[src/rtl/prog_loader_pkg.sv]
// prog_loader_pkg: FSM state encoding and instruction data width shared by the loader
package prog_loader_pkg;
  localparam int DATA_W = 32;
  typedef enum logic [1:0] {IDLE = 2'd0, LOAD = 2'd1, HOLD = 2'd2, RUN = 2'd3} state_t;
endpackage

[src/rtl/prog_loader.sv]
// prog_loader: streams an instruction image into external memory, then releases core reset
//   in_valid/in_data/in_last/in_ready : upstream word stream (ready only while loading)
//   mem_we/mem_addr/mem_wdata         : instruction-memory write port, driven in the handshake cycle
//   core_rst (active-low), done       : core released and loader finished, both only in RUN
//   overflow                          : sticky, image ran past the last memory word
//   checksum                          : modulo-2^32 sum of written words, only with PROG_LOADER_CHECKSUM_EN
module prog_loader
  import prog_loader_pkg::*;
#(
  parameter int ADDR_W      = 8,
  parameter int HOLD_CYCLES = 4
) (
  input  logic              clk,
  input  logic              rst,
  input  logic              in_valid,
  input  logic [DATA_W-1:0] in_data,
  input  logic              in_last,
  output logic              in_ready,
  output logic              mem_we,
  output logic [ADDR_W-1:0] mem_addr,
  output logic [DATA_W-1:0] mem_wdata,
  output logic              core_rst,
  output logic              done,
  output logic              overflow
`ifdef PROG_LOADER_CHECKSUM_EN
  ,
  output logic [DATA_W-1:0] checksum
`endif
);
  localparam logic [ADDR_W-1:0] LAST_ADDR = '1;
  localparam logic [7:0]        HOLD_LAST = 8'(HOLD_CYCLES - 1);
  state_t            state, state_n;
  logic [ADDR_W-1:0] wptr;
  logic [7:0]        hold_cnt;
  logic              hs, at_end;
  // Outputs are masked by rst so they read as reset values during the rst cycle itself.
  assign in_ready  = !rst && state == LOAD;
  assign hs        = in_valid && in_ready;
  assign at_end    = wptr == LAST_ADDR;
  assign mem_we    = hs;
  assign mem_addr  = wptr;
  assign mem_wdata = in_data;
  assign core_rst  = !rst && state == RUN;
  assign done      = core_rst;
  always_comb begin
    state_n = state;
    state_n = state == IDLE ? LOAD :
              state == LOAD ? (hs && (in_last || at_end) ? HOLD : LOAD) :
              state == HOLD ? (hold_cnt == HOLD_LAST ? RUN : HOLD) : RUN;
  end
  always_ff @(posedge clk)
    state <= rst ? IDLE : state_n;
  // wptr saturates at the last word; a further word there ends the load as an overflow.
  always_ff @(posedge clk) begin
    if (rst) begin
      wptr     <= '0;
      hold_cnt <= '0;
      overflow <= 1'b0;
    end else begin
      if (hs && !at_end) wptr <= wptr + 1'b1;
      if (hs && at_end && !in_last) overflow <= 1'b1;
      if (state == HOLD) hold_cnt <= hold_cnt + 8'd1;
    end
  end
`ifdef PROG_LOADER_CHECKSUM_EN
  always_ff @(posedge clk)
    checksum <= rst ? '0 : hs ? checksum + in_data : checksum;
`endif
endmodule

[config.mk]
export PLATFORM = ihp-sg13g2
export DESIGN_NAME = prog_loader
export DESIGN_NICKNAME = d
export VERILOG_FILES = /design/src/rtl/prog_loader_pkg.sv /design/src/rtl/prog_loader.sv
export SDC_FILE = /design/constraint.sdc
export NUM_CORES = 1
export LEC_CHECK = 0
export BUFFER_PORTS_ARGS = -buffer_cell sg13g2_buf_2
export CAP_MARGIN = 20
export CORE_MARGIN = 18
export CORE_UTILIZATION = 40
export DETAILED_ROUTE_END_ITERATION = 10
export PLACE_DENSITY = 0.84
export SETUP_SLACK_MARGIN = 0.1
export SLEW_MARGIN = 5
export SYNTH_ARGS = -nofsm -noshare
export SYNTH_HDL_FRONTEND = slang
export SYNTH_SLANG_ARGS = --single-unit
[constraint.sdc]
create_clock -name clk -period 1 [get_ports clk]
set_input_delay 0.2 -clock clk [delete_from_list [all_inputs] [get_ports clk]]
set_output_delay 0.2 -clock clk [all_outputs]
set_load 0.02 [all_outputs]
[ihp-sg13g2_excerpts/config.mk]
# From ihp-sg13g2/config.mk (excerpt)
# A value set with ?= is a default, which the design's own settings replace.
export DONT_USE_CELLS += \
sg13g2_lgcp_1 \
sg13g2_sighold \
sg13g2_slgcp_1 \
sg13g2_dfrbp_2
export IO_PLACER_V ?= Metal2
export IO_PLACER_H ?= Metal3
export MIN_ROUTING_LAYER    ?= Metal2
export MAX_ROUTING_LAYER    ?= Metal5
[ihp-sg13g2_excerpts/tech.lef]
# From ihp-sg13g2/lef/sg13g2_tech.lef (excerpt)
LAYER Metal1
  TYPE ROUTING ;
  DIRECTION HORIZONTAL ;
  PITCH 0.42 ;
  WIDTH 0.16 ;
END Metal1
LAYER Metal2
  TYPE ROUTING ;
  DIRECTION VERTICAL ;
  PITCH 0.48 ;
  WIDTH 0.20 ;
END Metal2
LAYER Metal3
  TYPE ROUTING ;
  DIRECTION HORIZONTAL ;
  PITCH 0.42 ;
  WIDTH 0.20 ;
END Metal3
LAYER Metal4
  TYPE ROUTING ;
  DIRECTION VERTICAL ;
  PITCH 0.48 ;
  WIDTH 0.20 ;
END Metal4
LAYER Metal5
  TYPE ROUTING ;
  DIRECTION HORIZONTAL ;
  PITCH 0.42 ;
  WIDTH 0.20 ;
END Metal5
# From ihp-sg13g2/lef/sg13g2_stdcell.lef (excerpt)
SITE CoreSite
  CLASS CORE ;
  SIZE 0.48 BY 3.78 ;
END CoreSite
[ihp-sg13g2_excerpts/setRC.tcl]
# From ihp-sg13g2/setRC.tcl (excerpt)
# kohm/um and pF/um, for estimates until the routed wires are extracted.
set_layer_rc -layer Metal2 -resistance 2.53519E-03 -capacitance 1.69121E-04
set_layer_rc -layer Metal3 -resistance 1.54329E-03 -capacitance 1.82832E-04
set_layer_rc -layer Metal4 -resistance 6.31424E-04 -capacitance 1.66454E-04
set_layer_rc -layer Metal5 -resistance 6.84051E-04 -capacitance 8.57431E-05
set_wire_rc -signal -resistance 2.07259E-03 -capacitance 1.73072E-04
set_wire_rc -clock -resistance 2.48603E-03 -capacitance 1.44812E-04
[ihp-sg13g2_excerpts/cells.lib]
/* An excerpt, not the whole library; the values are those that the flow read. It holds, for a
   selection of cell families, the type with the most instances after synthesis (run 1). Some cells
   of the worst setup path after layout (run 1) are included. Some of that path's arcs have their
   delay table, in full. Other cells, attributes and tables are omitted. */
/* ihp-sg13g2/lib/sg13g2_stdcell_typ_1p20V_25C.lib */
library (sg13g2_stdcell_typ_1p20V_25C) {
  delay_model : table_lookup;
  capacitive_load_unit (1,pf);
  leakage_power_unit : "1pW";
  time_unit : "1ns";
  voltage_unit : "1V";
  nom_temperature : 25;
  nom_voltage : 1.2;
  operating_conditions (sg13g2_stdcell_typ_1p20V_25C) {
    process : 1;
    temperature : 25;
    voltage : 1.2;
  }
  lu_table_template (TIMING_DELAY_7x7ds1) {
    variable_1 : input_net_transition;
    variable_2 : total_output_net_capacitance;
  }
  cell (sg13g2_buf_1) {
    area : 7.2576;
    cell_leakage_power : 110.317;
    pin (X) {
      direction : "output";
      function : "A";
      max_capacitance : 0.3;
    }
    pin (A) {
      direction : "input";
      capacitance : 0.00226339;
      rise_capacitance : 0.00229273;
      fall_capacitance : 0.00223405;
    }
  }
  cell (sg13g2_dfrbpq_1) {
    area : 48.9888;
    cell_leakage_power : 510.516;
    pin (Q) {
      direction : "output";
      function : "IQ";
      max_capacitance : 0.3;
    }
    pin (CLK) {
      direction : "input";
      capacitance : 0.00276968;
      rise_capacitance : 0.00296935;
      fall_capacitance : 0.00253673;
    }
    pin (D) {
      direction : "input";
      capacitance : 0.00141962;
      rise_capacitance : 0.00140953;
      fall_capacitance : 0.00142972;
    }
    pin (RESET_B) {
      direction : "input";
      capacitance : 0.00508666;
      rise_capacitance : 0.00509659;
      fall_capacitance : 0.00507838;
    }
    ff (IQ,IQN) {
      clear : "RESET_B'";
      clocked_on : "CLK";
      next_state : "D";
    }
  }
  cell (sg13g2_dfrbpq_2) {
    area : 50.8032;
    pin (Q) {
      direction : "output";
      function : "IQ";
      max_capacitance : 0.6;
      timing () {
        related_pin : "CLK";
        timing_sense : non_unate;
        timing_type : rising_edge;
        cell_rise (TIMING_DELAY_7x7ds1) {
          index_1 ("0.0186, 0.0966, 0.174, 0.3294, 0.6408, 1.263, 2.5074");
          index_2 ("0.001, 0.0468, 0.078, 0.1296, 0.216, 0.36, 0.6");
          values ( \
            "0.167479, 0.239245, 0.282804, 0.354412, 0.474129, 0.673521, 1.006", \
            "0.205028, 0.276785, 0.320311, 0.392013, 0.511729, 0.711206, 1.04357", \
            "0.230715, 0.302456, 0.345941, 0.417511, 0.537241, 0.736556, 1.0695", \
            "0.269105, 0.340814, 0.384362, 0.455974, 0.575667, 0.774967, 1.10725", \
            "0.3243, 0.396061, 0.439583, 0.511148, 0.630938, 0.830225, 1.16242", \
            "0.400433, 0.47233, 0.515871, 0.587529, 0.707205, 0.906748, 1.23883", \
            "0.502744, 0.575123, 0.618683, 0.690349, 0.810033, 1.00941, 1.34157" \
          );
        }
      }
    }
    pin (CLK) {
      direction : "input";
      capacitance : 0.00277906;
      rise_capacitance : 0.00297907;
      fall_capacitance : 0.00254571;
    }
    pin (D) {
      direction : "input";
      capacitance : 0.00142328;
      rise_capacitance : 0.00141333;
      fall_capacitance : 0.00143324;
    }
    pin (RESET_B) {
      direction : "input";
      capacitance : 0.00513072;
      rise_capacitance : 0.00514108;
      fall_capacitance : 0.00512209;
    }
    ff (IQ,IQN) {
      clear : "RESET_B'";
      clocked_on : "CLK";
      next_state : "D";
    }
  }
  cell (sg13g2_nand4_1) {
    area : 10.8864;
    cell_leakage_power : 91.5718;
    pin (Y) {
      direction : "output";
      function : "!(A*B*C*D)";
      max_capacitance : 0.3;
    }
    pin (A) {
      direction : "input";
      capacitance : 0.00287103;
      rise_capacitance : 0.00290247;
      fall_capacitance : 0.00283958;
    }
    pin (B) {
      direction : "input";
      capacitance : 0.00301034;
      rise_capacitance : 0.00310698;
      fall_capacitance : 0.00291369;
    }
    pin (C) {
      direction : "input";
      capacitance : 0.00302907;
      rise_capacitance : 0.00313842;
      fall_capacitance : 0.00291972;
    }
    pin (D) {
      direction : "input";
      capacitance : 0.00299934;
      rise_capacitance : 0.00312127;
      fall_capacitance : 0.00287742;
    }
  }
  cell (sg13g2_nor2_1) {
    area : 7.2576;
    cell_leakage_power : 82.9235;
    pin (Y) {
      direction : "output";
      function : "!(A+B)";
      max_capacitance : 0.3;
    }
    pin (A) {
      direction : "input";
      capacitance : 0.00304068;
      rise_capacitance : 0.00301218;
      fall_capacitance : 0.00306918;
    }
    pin (B) {
      direction : "input";
      capacitance : 0.00291906;
      rise_capacitance : 0.00299277;
      fall_capacitance : 0.00284534;
    }
  }
  cell (sg13g2_nor3_2) {
    area : 16.3296;
    pin (Y) {
      direction : "output";
      function : "!(A+B+C)";
      max_capacitance : 0.6;
      timing () {
        related_pin : "C";
        timing_sense : negative_unate;
        timing_type : combinational;
        cell_fall (TIMING_DELAY_7x7ds1) {
          index_1 ("0.0186, 0.0966, 0.174, 0.3294, 0.6408, 1.263, 2.5074");
          index_2 ("0.001, 0.0468, 0.078, 0.1296, 0.216, 0.36, 0.6");
          values ( \
            "0.0219158, 0.0750388, 0.109612, 0.166759, 0.262387, 0.421814, 0.687382", \
            "0.0433905, 0.121461, 0.158881, 0.217158, 0.312757, 0.472176, 0.737876", \
            "0.0543906, 0.156197, 0.200116, 0.263631, 0.361862, 0.52141, 0.786924", \
            "0.0677191, 0.208145, 0.264289, 0.341338, 0.451942, 0.617763, 0.884254", \
            "0.0840272, 0.283749, 0.360884, 0.462441, 0.600295, 0.792951, 1.07718", \
            "0.100625, 0.386853, 0.497984, 0.638178, 0.825801, 1.07197, 1.41163", \
            "0.110892, 0.514108, 0.677646, 0.884244, 1.14497, 1.48558, 1.93061" \
          );
        }
      }
    }
    pin (A) {
      direction : "input";
      capacitance : 0.00575969;
      rise_capacitance : 0.00569391;
      fall_capacitance : 0.00582547;
    }
    pin (B) {
      direction : "input";
      capacitance : 0.0057518;
      rise_capacitance : 0.00575015;
      fall_capacitance : 0.00575344;
    }
    pin (C) {
      direction : "input";
      capacitance : 0.00557185;
      rise_capacitance : 0.00574315;
      fall_capacitance : 0.00540054;
    }
  }
  cell (sg13g2_xor2_1) {
    area : 14.5152;
    cell_leakage_power : 184.817;
    pin (X) {
      direction : "output";
      function : "(A^B)";
      max_capacitance : 0.3;
    }
    pin (A) {
      direction : "input";
      capacitance : 0.00574527;
      rise_capacitance : 0.00581365;
      fall_capacitance : 0.00567688;
    }
    pin (B) {
      direction : "input";
      capacitance : 0.00513561;
      rise_capacitance : 0.00521677;
      fall_capacitance : 0.00505445;
    }
  }
}
# Use of the excerpt's cells after synthesis (run 1)

Instances and area:

| cell type        | number | area of all instances (sq um) |
|---|---|---|
| buf_1            | 36     | 261.3 |
| dfrbpq_1         | 19     | 930.8 |
| nor2_1           | 10     | 72.6 |
| nand4_1          | 8      | 87.1 |
| xor2_1           | 7      | 101.6 |
| nor3_2           | 1      | 16.3 |
| other types (22) | 56     | 558.8 |
| all cells        | 137    | 2028.5 |

# Cell delays on the worst setup path of the routed design (run 1)

With extracted wires. A load is pins plus wire; the timer also models wire resistance, so a delay can differ from the table's value at that load.

Kind: register -> register
Launch clock arrival: 0.1820 ns

Arc by arc:

| cell type | arc    | edges      | input wire delay (ns) | input slew (ns) | load (pF) | arc delay (ns) |
|---|---|---|---|---|---|---|
| dfrbpq_2  | CLK->Q | rise->rise | 0.0000                | 0.0364          | 0.0080    | 0.1869 |
| nor2b_2   | B_N->Y | rise->rise | 0.0001                | 0.0312          | 0.0167    | 0.1309 |
| buf_1     | A->X   | rise->rise | 0.0003                | 0.0879          | 0.0077    | 0.0991 |
| nand2_2   | B->Y   | rise->fall | 0.0001                | 0.0422          | 0.0287    | 0.1032 |
| inv_4     | A->Y   | fall->rise | 0.0003                | 0.1070          | 0.0342    | 0.0672 |
| buf_1     | A->X   | rise->rise | 0.0006                | 0.0555          | 0.0040    | 0.0742 |
| buf_1     | A->X   | rise->rise | 0.0000                | 0.0272          | 0.0106    | 0.0813 |
| and4_1    | A->X   | rise->rise | 0.0001                | 0.0514          | 0.0111    | 0.1640 |
| nor3_2    | C->Y   | rise->fall | 0.0002                | 0.0686          | 0.0053    | 0.0421 |

Arrival time: 1.1326 ns
Data required time: 1.0713 ns
Setup slack: -0.0613 ns

==> results of run 1 <==
==> kinds of logic after synthesis <==
logic type	Yosys count
AOI/OAI and AO/OA	12
xor gates and xnor gates	8
and+or+nand+nor	56
other	1
buffers and inverters	41
DFF	19
==> worst max-delay path by stage <==
stage	from	to	slack (ps)
after floorplan	mem_addr[6]	state[1]	70
after global placement	in_valid	mem_addr[6]	60
after detailed placement	in_valid	mem_addr[6]	10
after CTS	state[0]	in_ready	9
after global routing	state[0]	mem_addr[5]	-110
final	state[0]	mem_addr[5]	-60
==> routing by layer <==
| metal | wire length [µm] | GRT usage (%) | vias up |
|---|---|---|---|
| Metal3 | 1520 | 6.54 | 79 |
| Metal1 | - | - | 510 |
| Metal4 | 388 | 0.215 | 0 |
| Metal2 | 2130 | 14.0 | 443 |
| Metal5 | 0 | 0 | - |
==> cell type report <==
cell class	instances	area (µm²)	area share [%]
flip-flops and latches	19	954	37.6
multi-input cells	76	816	32.2
repair buffers	51	504	19.9
tie cells	19	138	5.43
clock buffers	7	87.1	3.43
inverters	5	32.7	1.29
clock inverters	1	5.44	0.214
==> placed cells by master, fill, tap and decap left out, drive strengths merged <==
master / synthesis / final
nand3b: 1 / 1
nand2: 4 / 4
nor2: 10 / 10
nand2b: 3 / 3
xnor2: 1 / 1
and2: 4 / 4
nor3: 5 / 5
or3: 1 / 1
and4: 4 / 4
tiehi: 1 / 19
inv: 5 / 6
buf: 36 / 58
nand3: 6 / 6
nand4: 8 / 8
dfrbpq: 19 / 19
a21o: 1 / 1
nor2b: 7 / 7
nor4: 1 / 1
or4: 1 / 1
xor2: 7 / 7
or2: 1 / 1
a221oi: 2 / 2
a21oi: 4 / 4
o21ai: 5 / 5
==> flip-flops by register name (all words and copies together), names as in the netlist <==
register and count:
overflow 1, state 2, mem_addr 8, hold_cnt 8
==> where the power goes <==
| group | switching, W | internal (W) | total, W |
|---|---|---|---|
| Combinational | 0.0000538 | 0.0000522 | 0.000106 |
| Clock | 0.000177 | 0.000209 | 0.000386 |
| Sequential | 0.00000498 | 0.00104 | 0.00105 |
| Total | 0.000236 | 0.00130 | 0.00154 |
==> worst max-delay path: stages, from the launching register on <==
cell      delay, ps
dfrbpq_2        190
nor2b_2         130
buf_1           100
nand2_2         100
inv_4            70
buf_1            70
buf_1            80
and4_1          160
nor3_2           40
==> through the flow <==
step / hold slack, ps / std cells / utilization, % / total power (W) / worst slack (ps)
final: 254 / 178 / 52.9 / 0.00154 / -61.3
after global routing: 265 / 178 / 52.9 / 0.00160 / -107
after CTS: 246 / 175 / 50.5 / 0.00153 / 9.05
after detailed placement: 294 / 143 / 44.1 / 0.00112 / 11.5
after global placement: 285 / 143 / 44.1 / 0.00112 / 61.3
after floorplan: 307 / 155 / - / 0.00117 / 68.3
==> repair_timing <==
item / in CTS / in global routing
resized for setup: 8 / 18
setup buffers: 24 / 3
pin swaps: 11 / 6
endpoints found under the setup margin: 12 / 21
==> key figures, run 1 <==
Run status
  • Outcome: finished, violations left
  • Violated checks: setup timing

Floorplan
  • Die width: 107 µm
  • Core Area: around 4800 µm²
  • Num ports: 81
  • Initial Util: between 40% and 50%
  • TAP cells: 0
  • Die Ht: about 110 µm
  • DIE AREA: between 10,000 and 15,000 µm²
  • Row cnt: 18

STA
  • Fmax: ~940 MHz
  • Final hold vios: 0
  • Period utilisation layout: 106%
  • Skew final: 6.30 ps
  • RSZ-0062 raised after global routing: true
  • Max-slew headroom: 93.0%
  • Tightest Pin Transition: 176 ps
  • Tmin final: roughly 1100 ps
  • Final WS setup: -61.3 ps
  • Final setup viols: 11
  • Max-slew violations: 0
  • Pins over their fanout limit: 0
  • Fin Setup TNS: -344 ps

Clock tree
  • CTS tree: built
  • Clk root buf: buf_4
  • Worst-path clk slew: around 40 ps
  • H-tree levels: 2
  • Clk sinks: 19
  • CTS max path bufs: 2
  • Worst-Skew Late Latency: between 150 and 200 ps
  • Cts hold-fix bufs: 0
  • Total CTS buffers: 5

Logic synthesis
  • Compound-Gate Fraction of Synth Area: under 10%
  • Post-synthesis mux area share: 0%
  • Ys Warns: 1
  • Xor/xnor share of the synthesized area: 5.72%
  • Largest family of logic cells by synthesized area: simple AND/OR/NAND/NOR gates
  • Top-area cell type share of the netlist area: approximately 46%
  • Synth top area cells: dfrbpq_1, buf_1, xor2_1
  • Commonest cells post-synth: buf_1, dfrbpq_1, nor2_1
  • Syn_area_per_cell: 14.8 µm²
  • Yosys cell types: 28
  • Synthesized cell area: roughly 2000 µm²
  • Most frequent cell after synthesis: buf_1
  • Synthesized flop and latch total: 19
  • Register area share after synthesis: 45.9%
  • Post-Synthesis Cells: between 100 and 150
  • Simple-Gate Fraction of Synth Area: between 20% and 30%
  • Cell taking the most area after synthesis: dfrbpq_1
  • Top_reg_cell synth: dfrbpq_1

Worst hold path
  • Worst Hold Path EP: overflow
  • WHS Path Cells: 4
  • Worst Hold Class: in2reg
  • Hold path start: in_last

Run
  • Max-capacitance violation count: 0

Setup path
  • RR Endpoint: mem_addr[5]
  • CP Capture Type: flip-flop
  • Worst flop-to-flop path startpoint: state[0]
  • Crit path DAT: ~1100 ps
  • CP max FO: 5
  • R2r setup slk: -60 ps
  • Worst-case reg-to-reg path depth: 8
  • Startpoint Class: flip-flop
  • Crit Path Class: reg2reg
  • Critical Path RT: roughly 1100 ps

GRT
  • First-pass GRT wire length: ~6.1 mm
  • Total track usage: approximately 4.9%
  • Initial antenna violation count: 0
  • Vias in the first global route: roughly 1,000
  • Largest net degree at the start of global routing: 9
  • GR Overflow Total: 0

Routing
  • Post-route ant nets: 0
  • Vias: between 1,000 and 1,500
  • DRC: 0
  • Iteration-0 DRC Markers: 58
  • First-pass detailed-route iteration total: 4
  • Routed WL: between 4 and 5 mm
  • Routed WL per cell: between 20 and 25 µm
  • Vias/cell: just under 6

Pwr
  • Maximum VDD drop: 0.00726 V
  • Pwr dens: between 600 and 700 nW/µm²
  • Leakage: roughly 160 nW

Finish
  • Fillers: about 270
  • Layout area overhead: 25.1%
  • Design Area, Final: 2540 µm²
  • # nets final: around 210
  • Antenna Cells: 0
  • Share of cells above drive strength 1: 32.0%

Place
  • Gpl congestion: slightly below 0.5
  • Placed instance area: approximately 2100 µm²
  • HPWL Detailed: roughly 2.6 mm
  • IO Port Bufs: 16
(Power assumes the default switching activity.)
==> run 2: changes to the inputs <==
--- a/config.mk
+++ b/config.mk
@@ -5,6 +5,7 @@
 export SDC_FILE = /design/constraint.sdc
 export NUM_CORES = 1
 export LEC_CHECK = 0
+export ABC_AREA = 1
 export BUFFER_PORTS_ARGS = -buffer_cell sg13g2_buf_2
 export CAP_MARGIN = 20
 export CORE_MARGIN = 18
==> run 2 against run 1 <==
  * The run now ends clean
  * Register-to-register slack gained 98 ps
  * Clock skew is 5.1 ps lower
  * Worst hold slack improved by 9.0 ps
  * Clock power down 1%
  * Synthesized area shrank 3.0%
  * First-iteration DRC count down 14%
  * Sequential power about the same
  * Combinational power down 18%
  * Synthesized cell count grew 5.8%
  * Die area shrank 2.0%
  * Sequential share of layout area up 0.94 points
  * Count of clock-buffer cells in the layout did not move
  * Critical path type unchanged
  * Critical endpoint is now overflow
  * Largest cell class unchanged
  * Highest routed layer unchanged
==> key figures, run 2 <==
Finish
  • Share of cells above drive strength 1: 39.3% (+7.3 points)
  • Antenna Cells: 0 (unchanged)
  • Fillers: 277 (+1.5%)
  • Design Area, Final: 2450 µm² (-3.4%)
  • # nets final: 218 (+2.3%)
  • Layout area overhead: 24.7%
  • Commonest non-fill, non-tap cell in the layout: buf_1
  • Most frequent cells in the layout: buf_1, tiehi, buf_2

Floorplan
  • DIE AREA: 11,300 µm² (-2.0%)
  • Initial Util: 41.5% (-0.72 points)
  • Row cnt: 18 (unchanged)
  • Die width: 106 µm (-1.0%)
  • Num ports: 81 (unchanged)
  • TAP cells: 0 (unchanged)
  • Core Area: 4740 µm² (-1.4%)
  • Die Ht: 106 µm (-1.0%)

GRT
  • Initial antenna violation count: 0 (unchanged)
  • Total track usage: 4.44% (-0.50 points)
  • Vias in the first global route: 920 (-8.7%)
  • GR Overflow Total: 0 (unchanged)
  • First-pass GRT wire length: 5.26 mm (-13%)
  • Largest net degree at the start of global routing: 8 (-1)

Logic synthesis
  • Largest family of logic cells by synthesized area: simple AND/OR/NAND/NOR gates
  • Top_reg_cell synth: dfrbpq_1
  • Synthesized flop and latch total: 19 (unchanged)
  • Register area share after synthesis: 47.3% (+1.4 points)
  • Top-area cell type share of the netlist area: 47.3% (+1.4 points)
  • Simple-Gate Fraction of Synth Area: 29.3% (+1.9 points)
  • Post-synthesis mux area share: 0% (unchanged)
  • Xor/xnor share of the synthesized area: 0% (-5.7 points)
  • Commonest cells post-synth: buf_1, dfrbpq_1, nor2_1
  • Post-Synthesis Cells: 145 (+5.8%)
  • Synth top area cells: dfrbpq_1, buf_1, nor2_1
  • Compound-Gate Fraction of Synth Area: 5.54% (-0.55 points)
  • Yosys cell types: 21 (-25%)
  • Synthesized cell area: 1970 µm² (-3.0%)
  • Cell taking the most area after synthesis: dfrbpq_1
  • Most frequent cell after synthesis: buf_1
  • Ys Warns: 1 (unchanged)
  • Syn_area_per_cell: 13.6 µm² (-8.4%)

Pwr
  • Maximum VDD drop: 0.00516 V (-29%)
  • Leakage: 155 nW (-0.74%)
  • Pwr dens: 617 nW/µm² (+1.8%)

Setup path
  • Buf/Inv on CP: 2 (-2)
  • Critical Path Start: state[1]
  • Worst flop-to-flop path startpoint: state[1]
  • Largest delay contributor family on the critical path: simple AND/OR/NAND/NOR gates
  • CP Capture Type: flip-flop
  • Crit path capture: overflow
  • RR Endpoint: overflow
  • Critical path's largest stage delay: 210 ps (+20 ps)
  • CP Depth: 6 (-2)
  • Critical Path RT: 1060 ps (about the same)
  • Critical path cell sequence: nor3_2 -> nand2_2 -> inv_4 -> buf_1 -> nand4_1 -> a21oi_1
  • CP max stage cell: dfrbpq_2
  • Crit path DAT: 1020 ps (-110 ps)
  • CP max FO: 4 (-1)
  • Crit Path Class: reg2reg
  • Worst-case reg-to-reg path depth: 6 (-2)
  • R2r setup slk: 40 ps (+100 ps)
  • Startpoint Class: flip-flop

STA
  • Final WS setup: 36.5 ps (+97.8 ps)
  • Fmax: 1040 MHz (+10%)
  • Pins over their fanout limit: 0 (unchanged)
  • RSZ-0062 raised after global routing: true
  • Tightest Pin Transition: 171 ps (-4.82 ps)
  • Tmin final: 964 ps (-97.8 ps)
  • Final setup viols: 0 (-11)
  • Max-slew violations: 0 (unchanged)
  • Period utilisation layout: 96.4% (-9.8 points)
  • Final hold vios: 0 (unchanged)
  • Max-slew headroom: 93.2% (+0.19 points)
  • Skew final: 1.21 ps (-5.09 ps)

Routing
  • DRC: 0 (unchanged)
  • Post-route ant nets: 0 (unchanged)
  • Routed WL per cell: 20.1 µm (-11%)
  • Iteration-0 DRC Markers: 50 (-14%)
  • Vias/cell: 5.38 (-7.2%)
  • First-pass detailed-route iteration total: 4 (unchanged)
  • Routed WL: 3.68 mm (-8.7%)
  • Vias: 985 (-4.6%)

Clock tree
  • Clk root buf: buf_4
  • CTS tree: built
  • CTS max path bufs: 2 (unchanged)
  • Clk sinks: 19 (unchanged)
  • Cts hold-fix bufs: 0 (unchanged)
  • Worst-path clk slew: 40 ps (about the same)
  • Worst-Skew Late Latency: 190 ps (about the same)
  • Total CTS buffers: 5 (unchanged)
  • H-tree levels: 2 (unchanged)

Run status
  • Outcome: finished clean

Place
  • Gpl congestion: 0.473 (-2.4%)
  • Dpl ws: 18.7 ps (+7.20 ps)
  • IO Port Bufs: 16 (unchanged)
  • Placed instance area: 2060 µm² (-2.8%)
  • HPWL Detailed: 2.39 mm (-7.0%)

Worst hold path
  • Worst Hold Class: in2reg
  • Hold path start: rst

Run
  • Max-capacitance violation count: 0 (unchanged)
run 2: per-stage QoR:
stage	hold WS [ps]	setup TNS (ps)	total power, W	std cells	util, %
finish	263	0	0.00151	183	51.8
global route	264	-71.6	0.00156	183	51.8
CTS	247	0	0.00150	177	48.5
detailed placement	307	0	0.00112	153	43.4
global placement	287	0	0.00112	153	43.4
floorplan	259	0	0.00116	163	-
run 2: worst min path at each step:
stage               cells past startpoint  endpoint
floorplan                               1  state[0]
global placement                        2  overflow
detailed placement                      2  overflow
CTS                                     4  state[1]
global route                            4  state[1]
finish                                  4  state[1]
run 2: worst reg2reg max path: stages, from the launching register on:
cell and delay, ps:
dfrbpq_2 210, nor3_2 120, nand2_2 90, inv_4 50, buf_1 90, nand4_1 170, a21oi_1 110
run 2: cells by family after synthesis:
group                  Yosys count
flip-flops                      19
AO/OA/AOI/OAI                   12
buffers and inverters           49
other                            1
AND/OR/NAND/NOR                 64
run 2: per-layer routing:
metal / vias up / wire [µm] / track usage, %
Metal5: - / 0 / 0
Metal4: 0 / 225 / 0.176
Metal3: 50 / 1530 / 6.86
Metal2: 440 / 1930 / 11.3
Metal1: 495 / - / -
run 2: what timing repair did:
action	in CTS	in global routing
setup endpoints to repair	11	18
setup buffers	16	6
gates cloned	0	0
gates resized for setup	10	25
pin swaps	9	10
run 2: area by class of cell:
cell class | instances | area, µm² | area share (%)
clock buffer | 7 | 87.1 | 3.55
clock inverter | 1 | 5.44 | 0.222
inverter | 15 | 103 | 4.22
multi-input combinational | 76 | 775 | 31.6
sequential | 19 | 945 | 38.5
tie | 19 | 138 | 5.62
timing repair buffer | 46 | 399 | 16.3
run 2: report_power, final:
group / switching (W) / total, W / internal [W]
logic: 0.0000524 / 0.0000869 / 0.0000345
clock network: 0.000172 / 0.000381 / 0.000209
registers: 0.00000521 / 0.00105 / 0.00104
